==> config.mk <==
export PLATFORM = ihp-sg13g2
export DESIGN_NAME = elastic_pipeline
export DESIGN_NICKNAME = d
export VERILOG_FILES = /design/src/rtl/elastic_pipeline.sv
export SDC_FILE = /design/constraint.sdc
export NUM_CORES = 1
export LEC_CHECK = 0
export BUFFER_PORTS_ARGS = -buffer_cell sg13g2_buf_4
export CAP_MARGIN = 20
export CORE_ASPECT_RATIO = 1.25
export CORE_MARGIN = 22
export CORE_UTILIZATION = 53
export CTS_CLUSTER_SIZE = 5
export DETAILED_ROUTE_END_ITERATION = 12
export PLACE_DENSITY = 0.91
export SYNTH_ARGS = -nofsm -noshare
export SYNTH_HDL_FRONTEND = slang
export SYNTH_SLANG_ARGS = --single-unit
==> constraint.sdc <==
create_clock -name clk -period 0.95 [get_ports clk]
set_input_delay 0.19 -clock clk [delete_from_list [all_inputs] [get_ports clk]]
set_output_delay 0.19 -clock clk [all_outputs]
set_load 0.005 [all_outputs]
==> src/rtl/elastic_pipeline.sv <==
// Elastic delay line: DEPTH register stages with per-stage valid bits, valid/ready
// backpressure with bubble collapsing and synchronous flush. Optional macro: ELASTIC_PIPE_OCC_EN.
module elastic_pipeline #(
  parameter int WIDTH      = 32,
  parameter int DEPTH      = 4,
  parameter int RESET_DATA = 1
) (
  input  logic             clk,
  input  logic             rst,
  input  logic             flush,
  input  logic             in_valid,
  output logic             in_ready,
  input  logic [WIDTH-1:0] in_data,
  output logic             out_valid,
  input  logic             out_ready,
  output logic [WIDTH-1:0] out_data
`ifdef ELASTIC_PIPE_OCC_EN
  ,
  output logic [$clog2(DEPTH+1)-1:0] occupancy
`endif
);

  // Handshake: a beat moves on a port in any cycle where valid and ready are both
  // high at the rising edge; valid never waits for ready, ready may follow out_ready.

  logic [DEPTH-1:0] v_q, v_d, v_n, adv;
  logic [WIDTH-1:0] d_q [DEPTH];
  logic [WIDTH-1:0] d_d [DEPTH];
  logic             all_full;

  // A stage advances when any stage at or after it is empty, or the consumer takes the head.
  always_comb begin
    all_full = 1'b1;
    adv      = '0;
    for (int i = DEPTH - 1; i >= 0; i--) begin
      all_full = all_full & v_q[i];
      adv[i]   = out_ready | ~all_full;
    end
  end

  always_comb begin
    v_d = v_q;
    d_d = d_q;
    if (adv[0]) begin
      v_d[0] = in_valid;
      d_d[0] = in_data;
    end
    for (int i = 1; i < DEPTH; i++) begin
      if (adv[i]) begin
        v_d[i] = v_q[i-1];
        d_d[i] = d_q[i-1];
      end
    end
    v_n = (!rst || flush) ? '0 : v_d;
  end

  always_ff @(posedge clk) begin
    v_q <= v_n;
  end

  if (RESET_DATA != 0) begin : g_data_rst
    always_ff @(posedge clk) begin
      if (!rst || flush) begin
        for (int i = 0; i < DEPTH; i++) d_q[i] <= '0;
      end else begin
        d_q <= d_d;
      end
    end
  end else begin : g_data_norst
    always_ff @(posedge clk) begin
      if (rst && !flush) d_q <= d_d;
    end
  end

  assign in_ready  = adv[0] & ~flush;
  assign out_valid = v_q[DEPTH-1] & ~flush;
  assign out_data  = d_q[DEPTH-1];

`ifdef ELASTIC_PIPE_OCC_EN
  localparam int OCC_W = $clog2(DEPTH + 1);
  logic [OCC_W-1:0] occ_d, occ_q;

  // Counted from next-state valids so the registered count lines up with v_q.
  always_comb begin
    occ_d = '0;
    for (int i = 0; i < DEPTH; i++) occ_d = occ_d + OCC_W'(v_n[i]);
  end

  always_ff @(posedge clk) begin
    occ_q <= occ_d;
  end

  assign occupancy = occ_q;
`endif

endmodule

Word-level counts from Yosys, hierarchy flattened
Index checks and enable logic that the tools add are counted.

Equal/unequal tests: 0. Shifts and indexed selects: 0. Divide/modulo/power cells: 0. Reduce and logical (&&, ||, !) cells: 2. Bitwise operators: 14. Add/subtract/negate cells: 0. $mul: 0. Order comparisons: 0. Mux-type cells: 0.

Operators by type and width (number): $and A1 B1 Y1 (5); $not A1 Y1 (5); $or A1 B1 Y1 (4); $logic_not A1 Y1 (1); $logic_or A1 B1 Y1 (1).

Input port bits: 37. Bits in latches: 0. Register bits: 132. Memory bits (read-only): 0. Memory bits (writable): 0. Output and inout port bits: 34. Memories kept: 0.

Longest topological paths before layout
Gate-level depths: netlist of run 1.

Depth in word-level cells: 6. Gate-level depth with buffers: 6. Mapped depth without buffers: 3.

Worst setup path before layout of run 1
OpenSTA, ideal clock, no wires.

Kind: input to register. From: in out_ready. To: reg d_q[100] in the netlist's numbering. Required time: 0.828 ns. Library setup time: 0.122 ns. Path slack: 0.021 ns. Stages: 6. Arrival: 0.808 ns. Cell sequence: nand3b_1 buf_4 nor3_2 buf_8 buf_8 mux2_1.

Word-level cells in the longest chain between the ends: 1.

Ends and longest elaborated chain: from (decl) (line 15) `input logic out_ready,`; $or A1 B1 Y1 (line 37) `adv[i] = out_ready | ~all_full;`; to (signal assigned) (line 66) `d_q <= d_d;`; to (decl) (line 27) `logic [WIDTH-1:0] d_q [DEPTH];`.

Every way passes these cells. A chain may end at the register's enable or synchronous reset.

Worst setup path after layout of run 1
From: reg v_q[3]. To: out in_ready.

Word-level cells in the longest chain between the ends: 6.

Ends and longest elaborated chain: from (decl) (line 26) `logic [DEPTH-1:0] v_q, v_d, v_n, adv;`; from (signal assigned) (line 58) `v_q <= v_n;`; $and A1 B1 Y1 (3 in a row) (line 36) `all_full = all_full & v_q[i];`; $not A1 Y1 (line 37); $or A1 B1 Y1 (line 37); $and A1 B1 Y1 (line 75) `assign in_ready = adv[0] & ~flush;`; to (decl) (line 12) `output logic in_ready,`.

Every way passes these cells.

==> impl_metrics.tcl, run 1 <==
set metrics [dict create \
    multi_input_area_um2 4080 \
    final_net_count 929 \
    diodes 0 \
    fin_util_pct 78.7 \
    tns_ns -23.35 \
    final_cell_mix "132 x tiehi, 131 x dfrbpq_1, 97 x and2_1" \
    synth-compound-area-share_pct 8.03 \
    leakagePower_nw 455 \
    nWellTaps 0 \
    numCtsBuffers 49 \
    synth_mux_area_share_pct 10.3 \
    start_kind "register" \
    antenna_found_initial 0 \
    min_period_ns 1.36 \
    reg2regPathDepth 8 \
    setup_viol 102 \
    clkLatencyLatePin_ns 0.37 \
    worst_slew_pin_slew_ns 0.257 \
    cp.arrival_ns 1.17 \
    drive_above_1_share_pct 24.4 \
    maxSlewHeadroom_pct 89.8 \
    rsz0062_at_grt "true" \
    holdCritPathClass "in -> reg" \
    rows 42 \
    num_vias 5519 \
    placed_area_um2 13600 \
    n_fill_cell 654 \
    required_ns 0.76 \
    finalPower_mw 15.4 \
    via_per_inst 6.17 \
    syn-cell-area_um2 11300 \
    violations "max-fanout violations, negative setup slack" \
    dp_cells 829 \
    crit_path_end_kind "output pin" \
    synth_xor_area_share_pct 0 \
    vdd.ir_drop.worst_mv 10.2 \
    place_worst_setup_slack_ns -0.166 \
    max_cap_viol_count 0 \
    hold_viol_final 0 \
    fmaxAchievable_mhz 738 \
    drv_slew 0 \
    post-route-cell-area_um2 16300 \
    route.detailed.drc 0 \
    syn-mean-instance-area_um2 18.4 \
    grt-ovfl-total 0 \
    whs_path_depth 3 \
    regArea_um2 6470 \
    firstDrtPassIters 5 \
    critPathKind "reg -> out" \
    holdWs_ns 0.0789 \
    fanout_violations 1 \
    finalNonFillerCells 894 \
    synthSimpleGateAreaFrac_pct 16.3 \
    area_growth_pct 44.0 \
    yosysWarnings 1 \
    gp_congestion 0.518 \
    post_drt_wl_per_cell_um 33.0 \
    grt_util_all_layers_pct 9.67 \
    grt_pass1_vias 5325 \
    drtAntennaViolNets 0 \
    clockBufferDepth 3 \
    cts_htree_levels 5 \
    core_area_um2 20700 \
    totalWireLength_um 29500 \
    clk_pin_slew_ns 0.03 \
    final.setup_skew_ns 0.0100 \
    dp.final_hpwl_um 13900 \
    crit_fanout 3 \
    portBuffers 70 \
    die_x_um 175 \
    postSynthCellCount 615 \
    fin_ws_ns -0.406 \
    cts_tree "done" \
    synth_comb_area_leader "simple AND/OR/NAND/NOR gates" \
    ioPinCount 71 \
    ys_types 18 \
    cts-root-buf "buf_8" \
    grt_max_degree 17 \
    drt_iter0_drc 440 \
    start_util_pct 54.7 \
    period_share_pct 143 \
    mostFrequentLayoutCell "tiehi" \
    die_y_um 207 \
    cts_sinks 132 \
    outcome "finished with violations" \
    synth-main-ff-cell "dfrbpq_1" \
    grt_first_pass_wirelength_um 38900 \
    synth-seq-cells 132 \
    yosysSeqAreaShare_pct 57.3 \
    powerDensity_nw_per_um2 945 \
    dieArea_um2 36200 \
]
==> final cells by class <==
type,count,area share [%]
Clock inverter,4,0.134
Clock buffer,49,9.25
Inverter,36,1.21
Tie cell,132,5.89
Multi-Input combinational cell,366,25.1
Sequential cell,132,39.8
Timing Repair Buffer,175,18.6
==> registers in the layout, summed over array words and instances (netlist names) <==
| register | flops |
|---|---|
| out_data | 32 |
| d_q | 96 |
| v_q | 4 |
==> critical path, stage by stage (launching register included) <==
cell      delay (ns)
dfrbpq_1        0.18
nand3b_1        0.18
nor3_2          0.15
buf_8           0.11
buf_8           0.07
nor2_2          0.03
buf_4           0.07
==> layer usage <==
layer,part of all wire [%],vias up,track usage [%],routed length (um)
Metal5,0,-,0,0
Metal2,52,2722,26.7,15400
Metal3,40,287,13.2,12000
Metal4,7.3,0,0.599,2150
Metal1,-,2510,-,-
==> power by group <==
group,internal (mW),total [mW],switching (mW)
clock,5.00,7.23,2.23
sequential,7.63,7.67,0.0407
combinational,0.198,0.458,0.260
total,12.8,15.4,2.53
==> cells in the mapped netlist (3+ instances only) <==
master    count  area share (%)
o21ai_1      34             2.7
inv_1        36             1.7
a21oi_1      66             5.3
buf_1        56             3.6
and2_1       97             7.8
nor2b_1       3            0.24
buf_2        17             1.4
mux2_1       64              10
dfrbpq_1    132              57
or3_1        33             3.7
buf_8         5             1.0
nand2_1      64             4.1
==> timing repair <==
item | CTS | global route
pin swaps | 5 | 46
hold buffers | 1 | 0
hold endpoints to repair | 1 | 0
setup buffers | 32 | 9
resized for setup | 52 | 64
setup endpoints to repair | 89 | 106
==> path summary, 6_finish.rpt <==
check / from / end / slack, ns
worst max-delay path: v_q[3] / in_ready / -0.41
worst min-delay path: in_data[19] / d_q[115] / 0.08
worst max register to register: v_q[3] / d_q[74] / -0.33
worst min register to register: out_data[16] / out_data[16] / 0.30
==> cell families (layout without fill, tap and decap cells) <==
group | after synthesis | in the layout
buffers and inverters | 116 | 264
muxes | 64 | 64
AOI/OAI and AO/OA | 100 | 100
other | 1 | 132
DFF | 132 | 132
and+or+nand+nor | 202 | 202
No activity file was read; power rests on OpenSTA's default activity.
==> run 2: changes to the inputs <==
ABC_AREA = 1   (was default)
CORE_UTILIZATION = 52   (was 53)
PLACE_DENSITY = 0.89   (was 0.91)
SETUP_SLACK_MARGIN = 0.2   (was default)
==> run 2 against run 1 <==
- clock-buffer cell count unchanged
- the run still ends with max-fanout violations, negative setup slack unresolved
- utilization down 3.9 points
- clock power down 2.9%
- worst setup slack better by 0.13 ns
==> impl_metrics.tcl, run 2 <==
set metrics [dict create \
    synthTopCellsByCount "132 x dfrbpq_1, 100 x inv_1, 69 x a21oi_1, 64 x nor2_1, 64 x o21ai_1" \
    final.setup_skew_ns 0.00682 \
    area_growth_pct 42.4 \
    antenna_found_initial 0 \
    holdWs_ns 0.0258 \
    clkLatencyLatePin_ns 0.37 \
    yosys-top-cells-area "dfrbpq_1 58%, a21oi_1 5.6%, o21ai_1 5.2%" \
    yosysSeqAreaShare_pct 57.8 \
    syn-mean-instance-area_um2 16.5 \
    grt_pass1_vias 5262 \
    nWellTaps 0 \
    post_drt_wl_per_cell_um 23.3 \
    maxSlewHeadroom_pct 92.9 \
    clk_pin_slew_ns 0.02 \
    critPathKind "reg -> out" \
    syn-cell-area_um2 11200 \
    setup_viol 111 \
    final_cell_mix "132 x tiehi, 104 x inv_1, 102 x dfrbpq_1" \
    top_register "d_q" \
    crit_path_end_kind "output pin" \
    ioPinCount 71 \
    reg2regPathDepth 8 \
    ys_types 18 \
    r2r_slack_ns -0.23 \
    drive_above_1_share_pct 28.9 \
    violations "max-fanout violations, negative setup slack" \
    whs_endpoint "v_q[0]" \
    gp_congestion 0.518 \
    drt_iter0_drc 317 \
    required_ns 0.76 \
    die_y_um 208 \
    core_area_um2 21300 \
    multi_input_area_um2 3420 \
    vdd.ir_drop.worst_mv 18.7 \
    yosysMostFrequentCell "dfrbpq_1" \
    firstDrtPassIters 5 \
    whs_path_depth 3 \
    die_x_um 175 \
    synth_top_area_share_pct 57.8 \
    cts_htree_levels 5 \
    via_per_inst 5.27 \
    period_share_pct 129 \
    cts-root-buf "buf_8" \
    dp.final_hpwl_um 13100 \
    cts_tree "done" \
    worst_slew_pin_slew_ns 0.178 \
    numCtsBuffers 49 \
    yosysWarnings 1 \
    fanout_violations 1 \
    fin_ws_ns -0.280 \
    diodes 0 \
    grt_max_degree 17 \
    outcome "finished with violations" \
    synth-main-ff-cell "dfrbpq_1" \
    fmaxAchievable_mhz 813 \
    start_util_pct 52.5 \
    crit_fanout 2 \
    holdCritPathClass "in -> reg" \
    drtAntennaViolNets 0 \
    drv_slew 0 \
    grt-ovfl-total 0 \
    synth-seq-cells 132 \
    largest_reg_flops 96 \
    route.detailed.drc 0 \
    min_period_ns 1.23 \
    r2r-start "v_q[2]" \
    grt_util_all_layers_pct 7.89 \
    worstReg2RegEnd "d_q[110]" \
    critPathLaunch "v_q[2]" \
    min_from "in_valid" \
    totalWireLength_um 23000 \
    cts_sinks 132 \
    start_kind "register" \
    n_fill_cell 783 \
    rows 43 \
    portBuffers 70 \
    postSynthCellCount 678 \
    max_cap_viol_count 0 \
    clockBufferDepth 3 \
    finalPower_mw 15.2 \
    num_vias 5217 \
    grt_first_pass_wirelength_um 32700 \
    cp.arrival_ns 1.04 \
    dieArea_um2 36400 \
    regArea_um2 6520 \
    rsz0062_at_grt "true" \
    hold_viol_final 0 \
    powerDensity_nw_per_um2 954 \
    leakagePower_nw 502 \
    yosysTopAreaCell "dfrbpq_1" \
    mostFrequentLayoutCell "tiehi" \
    final_net_count 1025 \
]
run 2: changes by cell type after synthesis, moves of 31 or more:
| cell | change |
|---|---|
| and2_1 | -97 |
| inv_1 | +64 |
| mux2_1 | -64 |
| nand2_1 | -31 |
| nand3_1 | +33 |
| nor2_1 | +63 |
| nor3_1 | +32 |
| or3_1 | -33 |
run 2: cell families after synthesis:
family / count (synthesis) / synth area share, %
DFF: 132 / 57.8
AOI/OAI and AO/OA: 133 / 10.8
and+or+nand+nor: 230 / 19.5
other: 1 / 0.0649
buffers and inverters: 182 / 11.9
run 2: worst max-delay path: stages, from the launching register on:
cell	delay, ns
dfrbpq_1	0.19
nand3_1	0.14
nor2b_2	0.11
buf_8	0.10
a21oi_2	0.05
buf_4	0.08
run 2: repair_timing:
action / in CTS / in global routing
pin swaps: 6 / 12
setup buffers: 34 / 13
hold buffers: 0 / 0
setup endpoints to repair: 163 / 166
resized for setup: 90 / 22
run 2: final cells by class:
type / instances / share of cell area (%)
repair buffers: 207 / 18.4
multi-input cells: 363 / 21.4
tie cells: 132 / 6.01
inverters: 103 / 3.62
clock buffers: 49 / 9.44
clock inverters: 4 / 0.137
flip-flops and latches: 132 / 40.9
run 2: worst max-delay path by stage:
stage / to
after CTS: in_ready
after floorplan: d_q[100]
after global routing: in_ready
after detailed placement: d_q[42]
final: in_ready
after global placement: d_q[113]
run 2: where the power goes:
part / switching [mW] / internal (mW)
clock: 2.02 / 4.99
combinational: 0.257 / 0.264
sequential: 0.0296 / 7.64
run 2: stage by stage:
step | worst slack, ns | cells | setup TNS [ns] | area (um2) | util (%)
after floorplan | 0.00915 | 809 | 0 | 12200 | -
after global placement | -0.130 | 889 | -8.81 | 13400 | 62.7
after detailed placement | -0.192 | 890 | -11.26 | 13400 | 62.7
after CTS | -0.267 | 977 | -8.17 | 15600 | 73.4
after global routing | -0.359 | 990 | -19.43 | 15900 | 74.8
final | -0.280 | 990 | -12.37 | 15900 | 74.8
run 2: routing by layer:
layer	up-vias	GRT usage [%]	wire length [um]
Metal1	2717	-	-
Metal4	2	0	986
Metal3	168	11.4	8920
Metal5	-	0	44
Metal2	2330	21.5	13100
==> run 3: changes to the inputs <==
CAP_MARGIN = 0   (was 20)
CORE_MARGIN = 25   (was 22)
SKIP_LAST_GASP = 1   (was default)
==> run 3 against run 2 <==
- the flow still finishes with violations (max-fanout violations, negative setup slack)
- sequential power about the same
- flip-flop and latch count stayed put
- register-to-register slack worse by 0.24 ns
- die area increased by 6.4%
- via count up 17%
- clock-buffer cell count is the same
- sequential share of layout area decreased by 2.1 points
- non-clock buffer count increased by 12
- design area is 5.6% higher
- clock skew grew 0.0039 ns
- clock power up 3.3%
==> impl_metrics.tcl, run 3 (synthesized netlist as in run 2, its figures left out) <==
set metrics [dict create \
    outcome "finished with violations" \
    violations "max-fanout violations, negative setup slack" \
    crit_path_end_kind "register" \
    clkLatencyLatePin_ns 0.37 \
    n_fill_cell 669 \
    grt_first_pass_wirelength_um 41500 \
    firstDrtPassIters 5 \
    route.metal4.wl_um 3560 \
    min_from "in_valid" \
    start_util_pct 52.7 \
    start_kind "register" \
    reg2regPathDepth 12 \
    placed_area_um2 13200 \
    clockBufferDepth 3 \
    mostFrequentLayoutCell "tiehi" \
    die_y_um 214 \
    dp.final_hpwl_um 13600 \
    path_cells "nand3_1, buf_1, buf_2, buf_1, buf_2, buf_8, buf_16, buf_16, buf_16, buf_1, o21ai_1, a21oi_1" \
    holdWs_ns 0.0141 \
    final_net_count 1037 \
    required_ns 1.19 \
    cts_htree_levels 5 \
    cp.arrival_ns 1.66 \
    cts_tree "done" \
    route.metal3.wl_um 11700 \
    fin_ws_ns -0.467 \
    fin_util_pct 79.3 \
    finalPower_mw 15.5 \
    largest_reg_flops 96 \
    max_stage_delay_ns 0.20 \
    cts-root-buf "buf_8" \
    setup_viol 134 \
    totalWireLength_um 31900 \
    cts_hold_buf 0 \
    holdCritPathClass "in -> reg" \
    max_cap_viol_count 0 \
    final_cell_mix "132 x tiehi, 104 x inv_1, 99 x dfrbpq_1" \
    fanout_violations 1 \
    ioPinCount 71 \
    drtAntennaViolNets 0 \
    clk_pin_slew_ns 0.03 \
    route.detailed.drc 0 \
    drt_iter0_drc 547 \
    leakagePower_nw 475 \
    r2r_slack_ns -0.47 \
    drive_above_1_share_pct 31.5 \
    crit_fanout 8 \
    vdd.ir_drop.worst_mv 11.0 \
    rows 43 \
    portBuffers 70 \
    worstReg2RegEnd "d_q[42]" \
    whs_path_depth 3 \
    period_share_pct 149 \
    numCtsBuffers 49 \
    num_vias 6101 \
    hold_viol_final 0 \
    dieArea_um2 38800 \
    rsz0062_at_grt "true" \
    path_delay_family "buffers and inverters" \
    drv_slew 0 \
    top_register "d_q" \
    wl_metal2_um 16600 \
    diodes 0 \
    r2r-start "v_q[2]" \
    powerDensity_nw_per_um2 920 \
    cts_sinks 132 \
    nWellTaps 0 \
    grt-ovfl-total 0 \
    maxSlewHeadroom_pct 91.9 \
    die_x_um 181 \
    place_worst_setup_slack_ns -0.181 \
    grt_util_all_layers_pct 9.54 \
    post-route-cell-area_um2 16800 \
    core_area_um2 21200 \
    via_per_inst 6.09 \
    final.setup_skew_ns 0.0107 \
    critPathKind "reg -> reg" \
    fmaxAchievable_mhz 706 \
    gp_congestion 0.485 \
    grt_max_degree 17 \
    area_growth_pct 50.4 \
    path_buf_inv 9 \
    min_period_ns 1.42 \
    slowest_stage "dfrbpq_1" \
    whs_endpoint "v_q[0]" \
    antenna_found_initial 0 \
    worst_slew_pin_slew_ns 0.204 \
    grt_pass1_vias 5690 \
    post_drt_wl_per_cell_um 31.8 \
]
run 3: cell count changes in the layout (fill, tap and decap cells not counted):
cell,before,now
a21oi_2,5,15
nor3_1,32,30
nor3_2,0,2
buf_16,19,39
dfrbpq_2,30,33
a21oi_1,64,54
dfrbpq_1,102,99
buf_1,69,67
buf_2,27,26
nor2b_1,5,4
buf_4,54,49
nor2b_2,30,31
run 3: cell type report:
| cell class | count | area [um2] | share of cell area [%] |
|---|---|---|---|
| flip-flops and latches | 132 | 6530 | 38.8 |
| repair buffers | 219 | 3750 | 22.3 |
| multi-input cells | 363 | 3490 | 20.7 |
| clock buffers | 49 | 1500 | 8.94 |
| tie cells | 132 | 958 | 5.69 |
| inverters | 103 | 577 | 3.43 |
| clock inverters | 4 | 21.8 | 0.129 |
run 3: worst register-to-register path: stages, from the launching register on:
cell and delay [ns]:
dfrbpq_1 0.20, nand3_1 0.15, buf_1 0.11, buf_2 0.07, buf_1 0.06, buf_2 0.07
buf_8 0.08, buf_16 0.09, buf_16 0.08, buf_16 0.07, buf_1 0.06, o21ai_1 0.15
a21oi_1 0.08
run 3: how the worst max path moves through the flow:
stage,from,end,slack [ns],cells after the start
2_1_floorplan,out_ready,d_q[100],0.009,9
3_3_place_gp,out_ready,d_q[119],-0.15,9
3_5_place_dp,out_ready,d_q[107],-0.18,9
4_1_cts,v_q[3],in_ready,-0.27,5
5_1_grt,v_q[2],d_q[42],-0.50,12
6_report,v_q[2],d_q[42],-0.47,12
run 3: what timing repair did:
item	CTS	global route
resized for setup	172	29
setup endpoints to repair	165	166
setup buffers	50	11
pin swaps	25	23
endpoints found under the hold margin	0	0
run 3: stage by stage:
step	instances	setup TNS [ns]
2_1_floorplan	809	0
3_3_place_gp	888	-8.92
3_5_place_dp	888	-12.28
4_1_cts	991	-15.78
5_1_grt	1002	-42.67
6_report	1002	-35.81
run 3: per-layer routing:
| layer | part of all wire, % | track usage (%) |
|---|---|---|
| Metal3 | 37 | 12.2 |
| Metal4 | 11 | 0.651 |
| Metal2 | 52 | 27.3 |
| Metal5 | 0.16 | 0 |
run 3: where the power goes:
group	switching [mW]	internal [mW]	total (mW)
registers	0.0375	7.64	7.68
logic	0.301	0.254	0.555
clock network	2.25	5.00	7.25
